**config.mk**
```make
export PLATFORM = asap7
export DESIGN_NAME = hazard_tracker
export DESIGN_NICKNAME = d
export VERILOG_FILES = /design/src/rtl/hazard_tracker.sv
export SDC_FILE = /design/constraint.sdc
export NUM_CORES = 1
export LEC_CHECK = 0
export ABC_AREA = 1
export BUFFER_PORTS_ARGS = -buffer_cell BUFx2_ASAP7_75t_R
export CORE_UTILIZATION = 50
export CORNER = WC
export CTS_CLUSTER_SIZE = 20
export DETAILED_ROUTE_END_ITERATION = 10
export GPL_TIMING_DRIVEN = 1
export PLACE_DENSITY = 0.75
export SYNTH_ARGS = -nofsm -noshare
export SYNTH_HDL_FRONTEND = slang
export SYNTH_SLANG_ARGS = --single-unit
```
**constraint.sdc**
```tcl
# times in ps, capacitances in fF
create_clock -name clk -period 1020 [get_ports clk]
set_input_delay 51 -clock clk [delete_from_list [all_inputs] [get_ports clk]]
set_output_delay 51 -clock clk [all_outputs]
set_load 5 [all_outputs]
```
**src/rtl/hazard_tracker.sv**
```systemverilog
// hazard_tracker: ID-stage stall decision for the five-stage pipeline.
// Mirrors {valid, dest, load} of the instructions in EXE, MEM and WB. The
// current ID instruction's source registers are compared against the EXE
// and MEM entries to request a stall.
// Optional feature macro: HAZARD_FORWARDING_EN. When it is defined, only
// load-use hazards stall. When it is undefined, the block is a full
// interlock that assumes no forwarding.
// dbg_pipe_o exposes the in-flight pipeline as {E, M, W}. Each entry is
// packed as {v, dest[3:0], ld}.
module hazard_tracker #(
  parameter int CNT_W = 16
) (
  input  logic             clk,
  input  logic             rst,
  input  logic             id_valid,
  input  logic [3:0]       id_src1,
  input  logic             id_src1_en,
  input  logic [3:0]       id_src2,
  input  logic             id_two_src,
  input  logic [3:0]       id_dest,
  input  logic             id_wb_en,
  input  logic             id_mem_r_en,
  input  logic             freeze,
  input  logic             flush,
  output logic             hazard,
  output logic [CNT_W-1:0] stall_count,
  output logic [17:0]      dbg_pipe_o
);

  typedef struct packed {
    logic       v;
    logic [3:0] dest;
    logic       ld;
  } entry_t;

  entry_t e_q, e_d;
  entry_t m_q, m_d;
  entry_t w_q, w_d;

  logic [CNT_W-1:0] cnt_q, cnt_d;

  logic m_e;

  // Source-match term against the EXE entry. A source only counts when the
  // instruction actually reads it.
  always_comb begin
    m_e = (e_q.v & id_src1_en & (e_q.dest == id_src1)) |
          (e_q.v & id_two_src & (e_q.dest == id_src2));
  end

`ifdef HAZARD_FORWARDING_EN
  // Forwarding covers ALU results. Only a load in EXE must stall its consumer.
  always_comb begin
    hazard = id_valid & ~flush & e_q.ld & m_e;
  end
`else
  logic m_m;

  // Source-match term against the MEM entry. WB never matches, because the
  // register file writes on the falling edge.
  always_comb begin
    m_m = (m_q.v & id_src1_en & (m_q.dest == id_src1)) |
          (m_q.v & id_two_src & (m_q.dest == id_src2));
  end

  // Full interlock: any producer still in EXE or MEM stalls the consumer.
  always_comb begin
    hazard = id_valid & ~flush & (m_e | m_m);
  end
`endif

  // Pipeline advance. A stalled or flushed ID instruction enters EXE as a
  // bubble. Freeze holds every entry.
  always_comb begin
    e_d = e_q;
    m_d = m_q;
    w_d = w_q;
    if (!freeze) begin
      e_d.v    = id_valid & id_wb_en & ~hazard & ~flush;
      e_d.dest = id_dest;
      e_d.ld   = id_mem_r_en;
      m_d      = e_q;
      w_d      = m_q;
    end
  end

  // Stall-cycle counter. It counts only non-frozen hazard cycles and holds
  // at all-ones instead of wrapping.
  always_comb begin
    cnt_d = cnt_q;
    if (hazard && !freeze && (cnt_q != {CNT_W{1'b1}})) begin
      cnt_d = cnt_q + 1'b1;
    end
  end

  // State registers. An asynchronous reset clears all in-flight state.
  always_ff @(posedge clk or negedge rst) begin
    if (!rst) begin
      e_q   <= '0;
      m_q   <= '0;
      w_q   <= '0;
      cnt_q <= '0;
    end else begin
      e_q   <= e_d;
      m_q   <= m_d;
      w_q   <= w_d;
      cnt_q <= cnt_d;
    end
  end

  // Output mapping.
  always_comb begin
    stall_count = cnt_q;
    dbg_pipe_o  = {e_q, m_q, w_q};
  end

endmodule

```
==> flow_summary.json, run 1 <==
{
  "status": "complete, no violations",
  "p_clk_frac": 0.240,
  "powerDensity_nw_per_um2": 1492,
  "ys_ff_latch": 34,
  "drt_iter0_drc": 56,
  "gr-total-overflow": 0,
  "clk_latency_ps": 77,
  "tightest_slew_ps": 231.8,
  "vias": 2320,
  "sw_frac_of_total": 0.4003,
  "htree_levels": 2,
  "grt_pass1_wl_um": 998,
  "cts_buffers": 5,
  "seqPwrFrac": 0.406,
  "port_buffers": 55,
  "area_growth_syn_to_layout_pct": 18.80,
  "io_pins": 56,
  "drtAntennaViolNets": 0,
  "ys_types": 29,
  "drt-vias-per-instance": 5.743,
  "clock_sinks": 34,
  "fin_skew_ps": 9.121,
  "cts_setup_buffers": 0,
  "setup_viol": 0,
  "end_kind": "output port",
  "syn_inst": 256,
  "worstHoldPathType": "in2async",
  "grt_max_degree": 35,
  "final_cell_mix": "67 x BUFx2, 39 x INVx1, 34 x DFFASRHQNx1, 34 x TIEHIx1, 33 x NOR2x1",
  "comb_power_share": 0.354,
  "die-area_sq_um": 108.7,
  "avgSynthCellArea_sq_um": 0.1387,
  "switchingPower_mw": 0.02519,
  "finalMaxSlewViolations": 0,
  "core_area_sq_um": 67.80,
  "gp_congestion": 0.5500,
  "tns_ps": 0,
  "fin_crit_ps": 509.4,
  "async_flop_share": 1.000,
  "arrival_ps": 458,
  "cts_buffer_depth": 2,
  "dp_hpwl_um": 468.9,
  "dr.pass1.iters": 4,
  "die_w_um": 10.43,
  "fill_cells": 397,
  "fin_nets": 365,
  "track_usage": 0.07107,
  "p_leak_nw": 418.5,
  "cap_violations": 0,
  "rsz0062_at_grt": "no",
  "routed_wl_um": 606,
  "post-route-util": 0.6224,
  "wl_per_cell_um": 1.500,
  "worst-setup-path-type": "reg2out",
  "yosysSeqAreaShare": 0.3629,
  "core.rowCount": 30,
  "synthFlopType": "DFFASRHQNx1",
  "grt_pass1_vias": 2202,
  "cts_hold_buffers": 5,
  "timing.final.crit_share": 0.4995,
  "drive_above_1_share": 0.3256,
  "drc_errors": 0,
  "internal_power_mw": 0.03732,
  "yosys_warnings": 1,
  "hold_violations": 0,
  "required_ps": 969,
  "initial_core_util": 0.5239,
  "path_clk_slew_ps": 47,
  "start_kind": "register",
  "slew_headroom": 0.2758,
  "cts_resized": 0,
  "syn_area_sq_um": 35.52,
  "clockRootBuffer": "BUFx2",
  "cts_tree": "built",
  "diodes": 0,
  "peakVddDrop_mv": 0.4901,
  "worstPathMaxFanout": 5,
  "die_y_um": 10.43,
  "final_common_cell": "BUFx2",
  "max_freq_mhz": 1963
}
-- state kept, by name, summed over array words and instances, names as in the netlist --
signal,cells
dbg_pipe_o,18
stall_count,16
-- logic make-up after synthesis --
family / share of synthesized area
simple gates: 0.2188
compound gates: 0.1736
buf+inv: 0.09647
flops: 0.3629
xor+xnor: 0.1470
other cells: 0.001232
-- layout make-up --
type,count,area [sq um],area share
tie,34,1.487,0.03525
inverter,44,2.027,0.04803
timing repair buffer,60,4.374,0.1037
clock buffer,7,0.5103,0.01209
multi-input combinational,165,19.16,0.4540
tap,60,1.750,0.04147
sequential,34,12.89,0.3055
-- critical path, cell delays in order (launching register included) --
cell and delay [ps]:
DFFASRHQNx1 138, XNOR2x1 49, NOR2x1 32, INVx1 21, NOR2x1 20, NOR2x1 22, AOI21x1 41, BUFx2 57
-- power groups by stage --
stage,combinational [mW],clock (mW),sequential [mW]
after floorplan,0.0188,0,0.0251
after global placement,0.0220,0,0.0261
after detailed placement,0.0221,0,0.0262
after CTS,0.0224,0.0154,0.0255
after global routing,0.0234,0.0162,0.0257
final,0.0223,0.0151,0.0255
-- synth_stat cells, types with 5 or more instances --
master,count,area share
NAND2x1,19,0.047
XNOR2x2,8,0.036
OAI21x1,31,0.10
NAND3x1,7,0.032
INVx1,39,0.048
NOR2x1,33,0.081
AO21x1,20,0.049
AOI21x1,5,0.016
XOR2x2,18,0.081
DFFASRHQNx1,34,0.36
BUFx2,6,0.012
-- routing by layer --
metal	routed length [um]	GRT usage	up-vias
M3	273	0.1284	129
M7	0	0	-
M1	-	-	913
M4	61	0.02919	36
M2	241	0.1645	1242
M5	29	0.02844	0
M6	0	0	0
-- metrics by stage --
stage | cells | hold slack [ps] | total power [mW] | setup WS, ps | instance area (sq um)
after global placement | 392 | 80.67 | 0.04808 | 542.2 | 41.32
after floorplan | 289 | 22.75 | 0.04391 | 555.2 | 36.96
after global routing | 404 | 12.68 | 0.06531 | 491.2 | 42.19
final | 404 | 10.65 | 0.06294 | 510.6 | 42.19
after CTS | 404 | 13.22 | 0.06332 | 509.0 | 42.19
after detailed placement | 392 | 81.19 | 0.04823 | 534.4 | 41.32
-- path summary, 6_finish.rpt --
check	startpoint	to	slack, ps	depth (start not counted)
setup / recovery	dbg_pipe_o[9]	hazard	511	7
hold / removal	rst	dbg_pipe_o[2]	11	1
setup reg to reg	stall_count[0]	stall_count[10]	522	8
hold reg to reg	stall_count[15]	stall_count[15]	80	1
max in group asynchronous	rst	stall_count[9]	951	1
min in group clk	id_mem_r_en	dbg_pipe_o[12]	22	3
No activity file was read; power rests on OpenSTA's default activity.
==> inputs of run 2 (changes only) <==
--- a/config.mk
+++ b/config.mk
@@ -5,14 +5,14 @@
 export SDC_FILE = /design/constraint.sdc
 export NUM_CORES = 1
 export LEC_CHECK = 0
-export ABC_AREA = 1
+export ABC_AREA = 0
 export BUFFER_PORTS_ARGS = -buffer_cell BUFx2_ASAP7_75t_R
 export CORE_UTILIZATION = 50
 export CORNER = WC
 export CTS_CLUSTER_SIZE = 20
 export DETAILED_ROUTE_END_ITERATION = 10
 export GPL_TIMING_DRIVEN = 1
-export PLACE_DENSITY = 0.75
+export PLACE_DENSITY = 0.77
 export SYNTH_ARGS = -nofsm -noshare
 export SYNTH_HDL_FRONTEND = slang
 export SYNTH_SLANG_ARGS = --single-unit
==> constraint.sdc (replaced) <==
# times in ps, capacitances in fF
create_clock -name clk -period 500 [get_ports clk]
set_input_delay 25 -clock clk [delete_from_list [all_inputs] [get_ports clk]]
set_output_delay 25 -clock clk [all_outputs]
set_load 5 [all_outputs]
==> flow_summary.json, run 2 <==
{
  "status": "complete, but fails checks",
  "violations": "setup timing",
  "finalMaxSlewViolations": 0,
  "end_kind": "register",
  "grt_max_degree": 35,
  "powerDensity_nw_per_um2": 3685,
  "drc_errors": 0,
  "slew_headroom": 0.2715,
  "die_y_um": 9.431,
  "rr_startpoint": "stall_count[4]",
  "dr.pass1.iters": 2,
  "die_w_um": 9.431,
  "fin_nets": 339,
  "vias": 2156,
  "yosysSeqAreaShare": 0.4667,
  "tightest_slew_ps": 233.1,
  "synth_top_area_cell": "DFFASRHQNx1",
  "path_clk_slew_ps": 51,
  "dp_hpwl_um": 399.9,
  "fin_crit_ps": 502.5,
  "grt_pass1_vias": 2076,
  "drive_above_1_share": 0.5047,
  "htree_levels": 2,
  "routed_wl_um": 563,
  "peakVddDrop_mv": 1.087,
  "worstPathMaxFanout": 3,
  "synth_area_leaders": "DFFASRHQNx1 47%, INVx1 7.3%, XNOR2x2 5.2%, OA21x2 4.4%, NAND2x1 4.1%",
  "ys_ff_latch": 34,
  "worst_slack_ps": -2.461,
  "required_ps": 548,
  "clockRootBuffer": "BUFx2",
  "wl_per_cell_um": 1.509,
  "diodes": 0,
  "multi_input_area_sq_um": 12.12,
  "core.rowCount": 27,
  "worstHoldPathType": "in2async",
  "hold_violations": 0,
  "synth_most_common_cell": "INVx1",
  "drt-vias-per-instance": 5.780,
  "cts_buffer_depth": 2,
  "area_growth_syn_to_layout_pct": 37.85,
  "port_buffers": 55,
  "fill_cells": 303,
  "cts_tree": "built",
  "post-route-util": 0.7059,
  "seq_area_sq_um": 12.89,
  "drtAntennaViolNets": 0,
  "gp_congestion": 0.5356,
  "synthFlopType": "DFFASRHQNx1",
  "yosysTopAreaCellShare": 0.4667,
  "ys_types": 27,
  "clk_latency_ps": 79,
  "dp_cells": 336,
  "worst-setup-path-type": "reg2reg",
  "io_pins": 56,
  "clock_sinks": 34,
  "die-area_sq_um": 88.94,
  "async_flop_share": 1.000,
  "gr-total-overflow": 0,
  "fin_skew_ps": 9.847,
  "fin_cells": 373,
  "max_freq_mhz": 1990,
  "initial_core_util": 0.5120,
  "rsz0062_at_grt": "yes",
  "yosys_warnings": 1,
  "yosys-top-cells-count": "46 x INVx1, 34 x DFFASRHQNx1, 13 x NAND2x1",
  "core_area_sq_um": 53.93,
  "p_leak_nw": 422.4,
  "largest_reg_flops": 18,
  "timing.final.crit_share": 1.005,
  "grt_pass1_wl_um": 921,
  "track_usage": 0.08103,
  "final_cell_mix": "93 x BUFx2, 41 x INVx1, 34 x DFFASRHQNx1, 34 x TIEHIx1, 13 x NAND2x1",
  "start_kind": "register",
  "cts_buffers": 5,
  "arrival_ps": 550,
  "avgSynthCellArea_sq_um": 0.1446,
  "final_common_cell": "BUFx2",
  "syn_inst": 191,
  "setup_viol": 3,
  "cap_violations": 0,
  "drt_iter0_drc": 36,
  "startpoint": "stall_count[4]",
  "syn_area_sq_um": 27.62
}
[run 2: changes by cell type after synthesis, moves of 4 or more]
cell	previous run	this run
OAI21x1	31	1
OA21x2	1	12
NAND3x1	7	0
AO21x1	20	5
NOR2x1	33	2
XOR2x2	18	7
AND4x2	0	9
NAND2x1	19	13
INVx1	39	46
NOR2x2	4	0
AOI21x1	5	0
AND3x1	2	7
AND4x1	0	4
[run 2: cells by family (layout without fill, tap and decap cells)]
| logic type | count (synthesis) | after routing | share of synthesized area |
|---|---|---|---|
| xor gates and xnor gates | 22 | 22 | 0.1309 |
| DFF | 34 | 34 | 0.4667 |
| AOI/OAI and AO/OA | 28 | 28 | 0.1162 |
| buffers and inverters | 54 | 149 | 0.09662 |
| and+or+nand+nor | 52 | 52 | 0.1880 |
| other | 1 | 34 | 0.001584 |
[run 2: final timing paths]
path,endpoint,slack [ps],cells after the start
min reg2reg,stall_count[15],85,1
max reg2reg,stall_count[7],-2,6
min in group clk,dbg_pipe_o[15],20,4
min,dbg_pipe_o[10],5,2
max in group asynchronous,stall_count[4],437,2
max,stall_count[7],-2,6
[run 2: final cells by class]
class | count | share of cell area
multi-input cells | 102 | 0.3183
clock buffers | 8 | 0.02145
inverters | 46 | 0.05477
repair buffers | 95 | 0.1865
tie cells | 34 | 0.03907
flip-flops and latches | 34 | 0.3386
well taps | 54 | 0.04136
[run 2: what timing repair did]
action,in CTS,in global routing
endpoints found under the hold margin,40,1
endpoints found under the setup margin,11,14
resized for setup,4,0
hold buffers,13,1
pin swaps,4,4
setup buffers,9,6
[run 2: where the power goes]
| group | internal (mW) | switching (mW) |
|---|---|---|
| Clock | 0.0213 | 0.0211 |
| Sequential | 0.0569 | 0.00327 |
| Combinational | 0.0171 | 0.0202 |
| Total | 0.0952 | 0.0446 |
[run 2: stage by stage]
step	cell area (sq um)	worst slack, ps	hold slack (ps)	power, mW	setup TNS, ps
final	38.07	-2.461	5.053	0.1403	-3.537
after global placement	34.93	3.669	60.85	0.09567	0
after CTS	37.56	-3.999	1.519	0.1396	-10.53
after global routing	38.07	-10.08	7.058	0.1442	-37.79
after floorplan	29.13	-14.02	-3.248	0.08605	-35.97
after detailed placement	34.93	-2.144	61.45	0.09583	-4.236
[run 2: routing by layer]
| layer | part of all wire | global-route usage | wire length, um |
|---|---|---|---|
| M2 | 0.37 | 0.1747 | 211 |
| M3 | 0.47 | 0.1576 | 266 |
| M5 | 0.039 | 0.02921 | 22 |
| M4 | 0.11 | 0.03540 | 62 |
| M6 | 0 | 0 | 0 |
| M7 | 0 | 0 | 0 |
[run 2: worst max-delay path, stage by stage (launching register included)]
cell,delay [ps]
DFFASRHQNx1,102
OR5x2,93
OR5x1,67
OR5x1,92
BUFx3,40
AND5x1,36
XNOR2x2,43
==> inputs of run 3 (changes only) <==
--- a/config.mk
+++ b/config.mk
@@ -12,7 +12,7 @@
 export CTS_CLUSTER_SIZE = 20
 export DETAILED_ROUTE_END_ITERATION = 10
 export GPL_TIMING_DRIVEN = 1
-export PLACE_DENSITY = 0.77
+export PLACE_DENSITY_LB_ADDON = 0.08
 export SYNTH_ARGS = -nofsm -noshare
 export SYNTH_HDL_FRONTEND = slang
 export SYNTH_SLANG_ARGS = --single-unit
==> flow_summary.json, run 3 (same netlist as run 2, synthesis figures left out) <==
{
  "status": "complete, but fails checks",
  "violations": "setup timing",
  "final_area_sq_um": 37.81,
  "vias": 2143,
  "hold_violations": 0,
  "fin_nets": 337,
  "largest_reg_flops": 18,
  "grt_pass1_vias": 2039,
  "fin_skew_ps": 8.912,
  "core.rowCount": 27,
  "final_common_cell": "BUFx2",
  "fin_cells": 371,
  "htree_levels": 2,
  "clockRootBuffer": "BUFx2",
  "tns_ps": -0.7052,
  "comb_power_share": 0.267,
  "die_w_um": 9.431,
  "wl_per_cell_um": 1.447,
  "die_y_um": 9.431,
  "clk_latency_ps": 79,
  "arrival_ps": 554,
  "rr_startpoint": "stall_count[3]",
  "setup_viol": 1,
  "cts_tree": "built",
  "start_kind": "register",
  "fill_cells": 299,
  "drc_errors": 0,
  "worst-setup-path-type": "reg2reg",
  "timing.final.crit_share": 1.001,
  "seqPwrFrac": 0.431,
  "final_cell_mix": "95 x BUFx2, 42 x INVx1, 34 x DFFASRHQNx1, 34 x TIEHIx1, 13 x NAND2x1",
  "worstHoldPathType": "in2async",
  "fin_crit_ps": 500.7,
  "worst_slack_ps": -0.7052,
  "dp_hpwl_um": 396.1,
  "clock_sinks": 34,
  "required_ps": 553,
  "drive_above_1_share": 0.4984,
  "path_clk_slew_ps": 55,
  "drt-vias-per-instance": 5.776,
  "peakVddDrop_mv": 1.198,
  "dp_cells": 336,
  "r2r_end": "stall_count[7]",
  "pre_cts_ws_ps": 4.980,
  "cts_buffer_depth": 2,
  "dr.pass1.iters": 4,
  "p_leak_nw": 412.3,
  "dpl_cell_area_sq_um": 34.99,
  "startpoint": "stall_count[3]",
  "diodes": 0,
  "drtAntennaViolNets": 0,
  "gp_congestion": 0.5483,
  "cap_violations": 0,
  "initial_core_util": 0.5120,
  "gr-total-overflow": 0,
  "sw_frac_of_total": 0.3218,
  "grt_pass1_wl_um": 872,
  "finalMaxSlewViolations": 0,
  "tightest_slew_ps": 224.5,
  "reg2regPathDepth": 6,
  "ff2ff_setup_slack_ps": -0.7,
  "switchingPower_mw": 0.04507,
  "internal_power_mw": 0.09455,
  "powerDensity_nw_per_um2": 3704,
  "max_freq_mhz": 1997,
  "track_usage": 0.07704,
  "routed_wl_um": 537,
  "drt_iter0_drc": 27,
  "end_kind": "register",
  "die-area_sq_um": 88.94,
  "core_area_sq_um": 53.93,
  "slew_headroom": 0.2983,
  "worstPathMaxFanout": 7,
  "area_growth_syn_to_layout_pct": 36.90,
  "port_buffers": 55,
  "cts_buffers": 5,
  "io_pins": 56,
  "p_clk_frac": 0.302,
  "grt_max_degree": 35,
  "rsz0062_at_grt": "yes"
}
[run 3: changes by cell type in the layout (fill, tap and decap cells not counted), sizes merged]
cell  before  now
INV       46   47
BUF      103  100
[run 3: area by class of cell]
| cell class | instances | area [sq um] | area share |
|---|---|---|---|
| Tap cell | 54 | 1.575 | 0.04165 |
| Clock buffer | 7 | 0.7436 | 0.01967 |
| Multi-Input combinational cell | 102 | 12.01 | 0.3178 |
| Clock inverter | 1 | 0.08748 | 0.002314 |
| Sequential cell | 34 | 12.89 | 0.3409 |
| Timing Repair Buffer | 93 | 6.940 | 0.1836 |
| Inverter | 46 | 2.070 | 0.05476 |
| Tie cell | 34 | 1.487 | 0.03934 |
[run 3: layer usage]
layer	wire length, um	track usage
M2	191	0.1566
M3	269	0.1548
M4	49	0.03586
M5	27	0.02921
M6	0	0
M7	0	0
[run 3: worst max-delay path, cell delays in order (launching register included)]
cell and delay (ps):
DFFASRHQNx1 101, OR5x2 94, OR5x1 68, OR5x1 94
BUFx6f 40, AND5x1 36, XNOR2x2 43
[run 3: worst max-delay path by stage]
stage / end / depth (start not counted)
2_1_floorplan: stall_count[14] / 7
3_3_place_gp: stall_count[7] / 6
3_5_place_dp: stall_count[7] / 6
4_1_cts: stall_count[7] / 6
5_1_grt: stall_count[14] / 6
6_report: stall_count[7] / 6
[run 3: repair_timing]
item,4_1_cts,5_1_grt
setup buffers,10,0
hold buffers,18,0
resized for setup,1,0
pin swaps,2,2
hold endpoints to repair,40,0
endpoints found under the setup margin,4,4
[run 3: through the flow]
step	hold slack (ps)	total power, mW	utilization
floorplan	-3.248	0.08605	-
global placement	59.71	0.09562	0.6488
detailed placement	60.36	0.09579	0.6488
CTS	4.969	0.1408	0.7037
global route	3.683	0.1446	0.7010
finish	2.852	0.1400	0.7010
[run 3: power groups by stage]
stage	Combinational (mW)	Clock, mW	Sequential [mW]
global placement	0.0333	0	0.0623
detailed placement	0.0335	0	0.0623
global route	0.0390	0.0449	0.0607
floorplan	0.0243	0	0.0617
finish	0.0374	0.0423	0.0604
CTS	0.0377	0.0427	0.0604
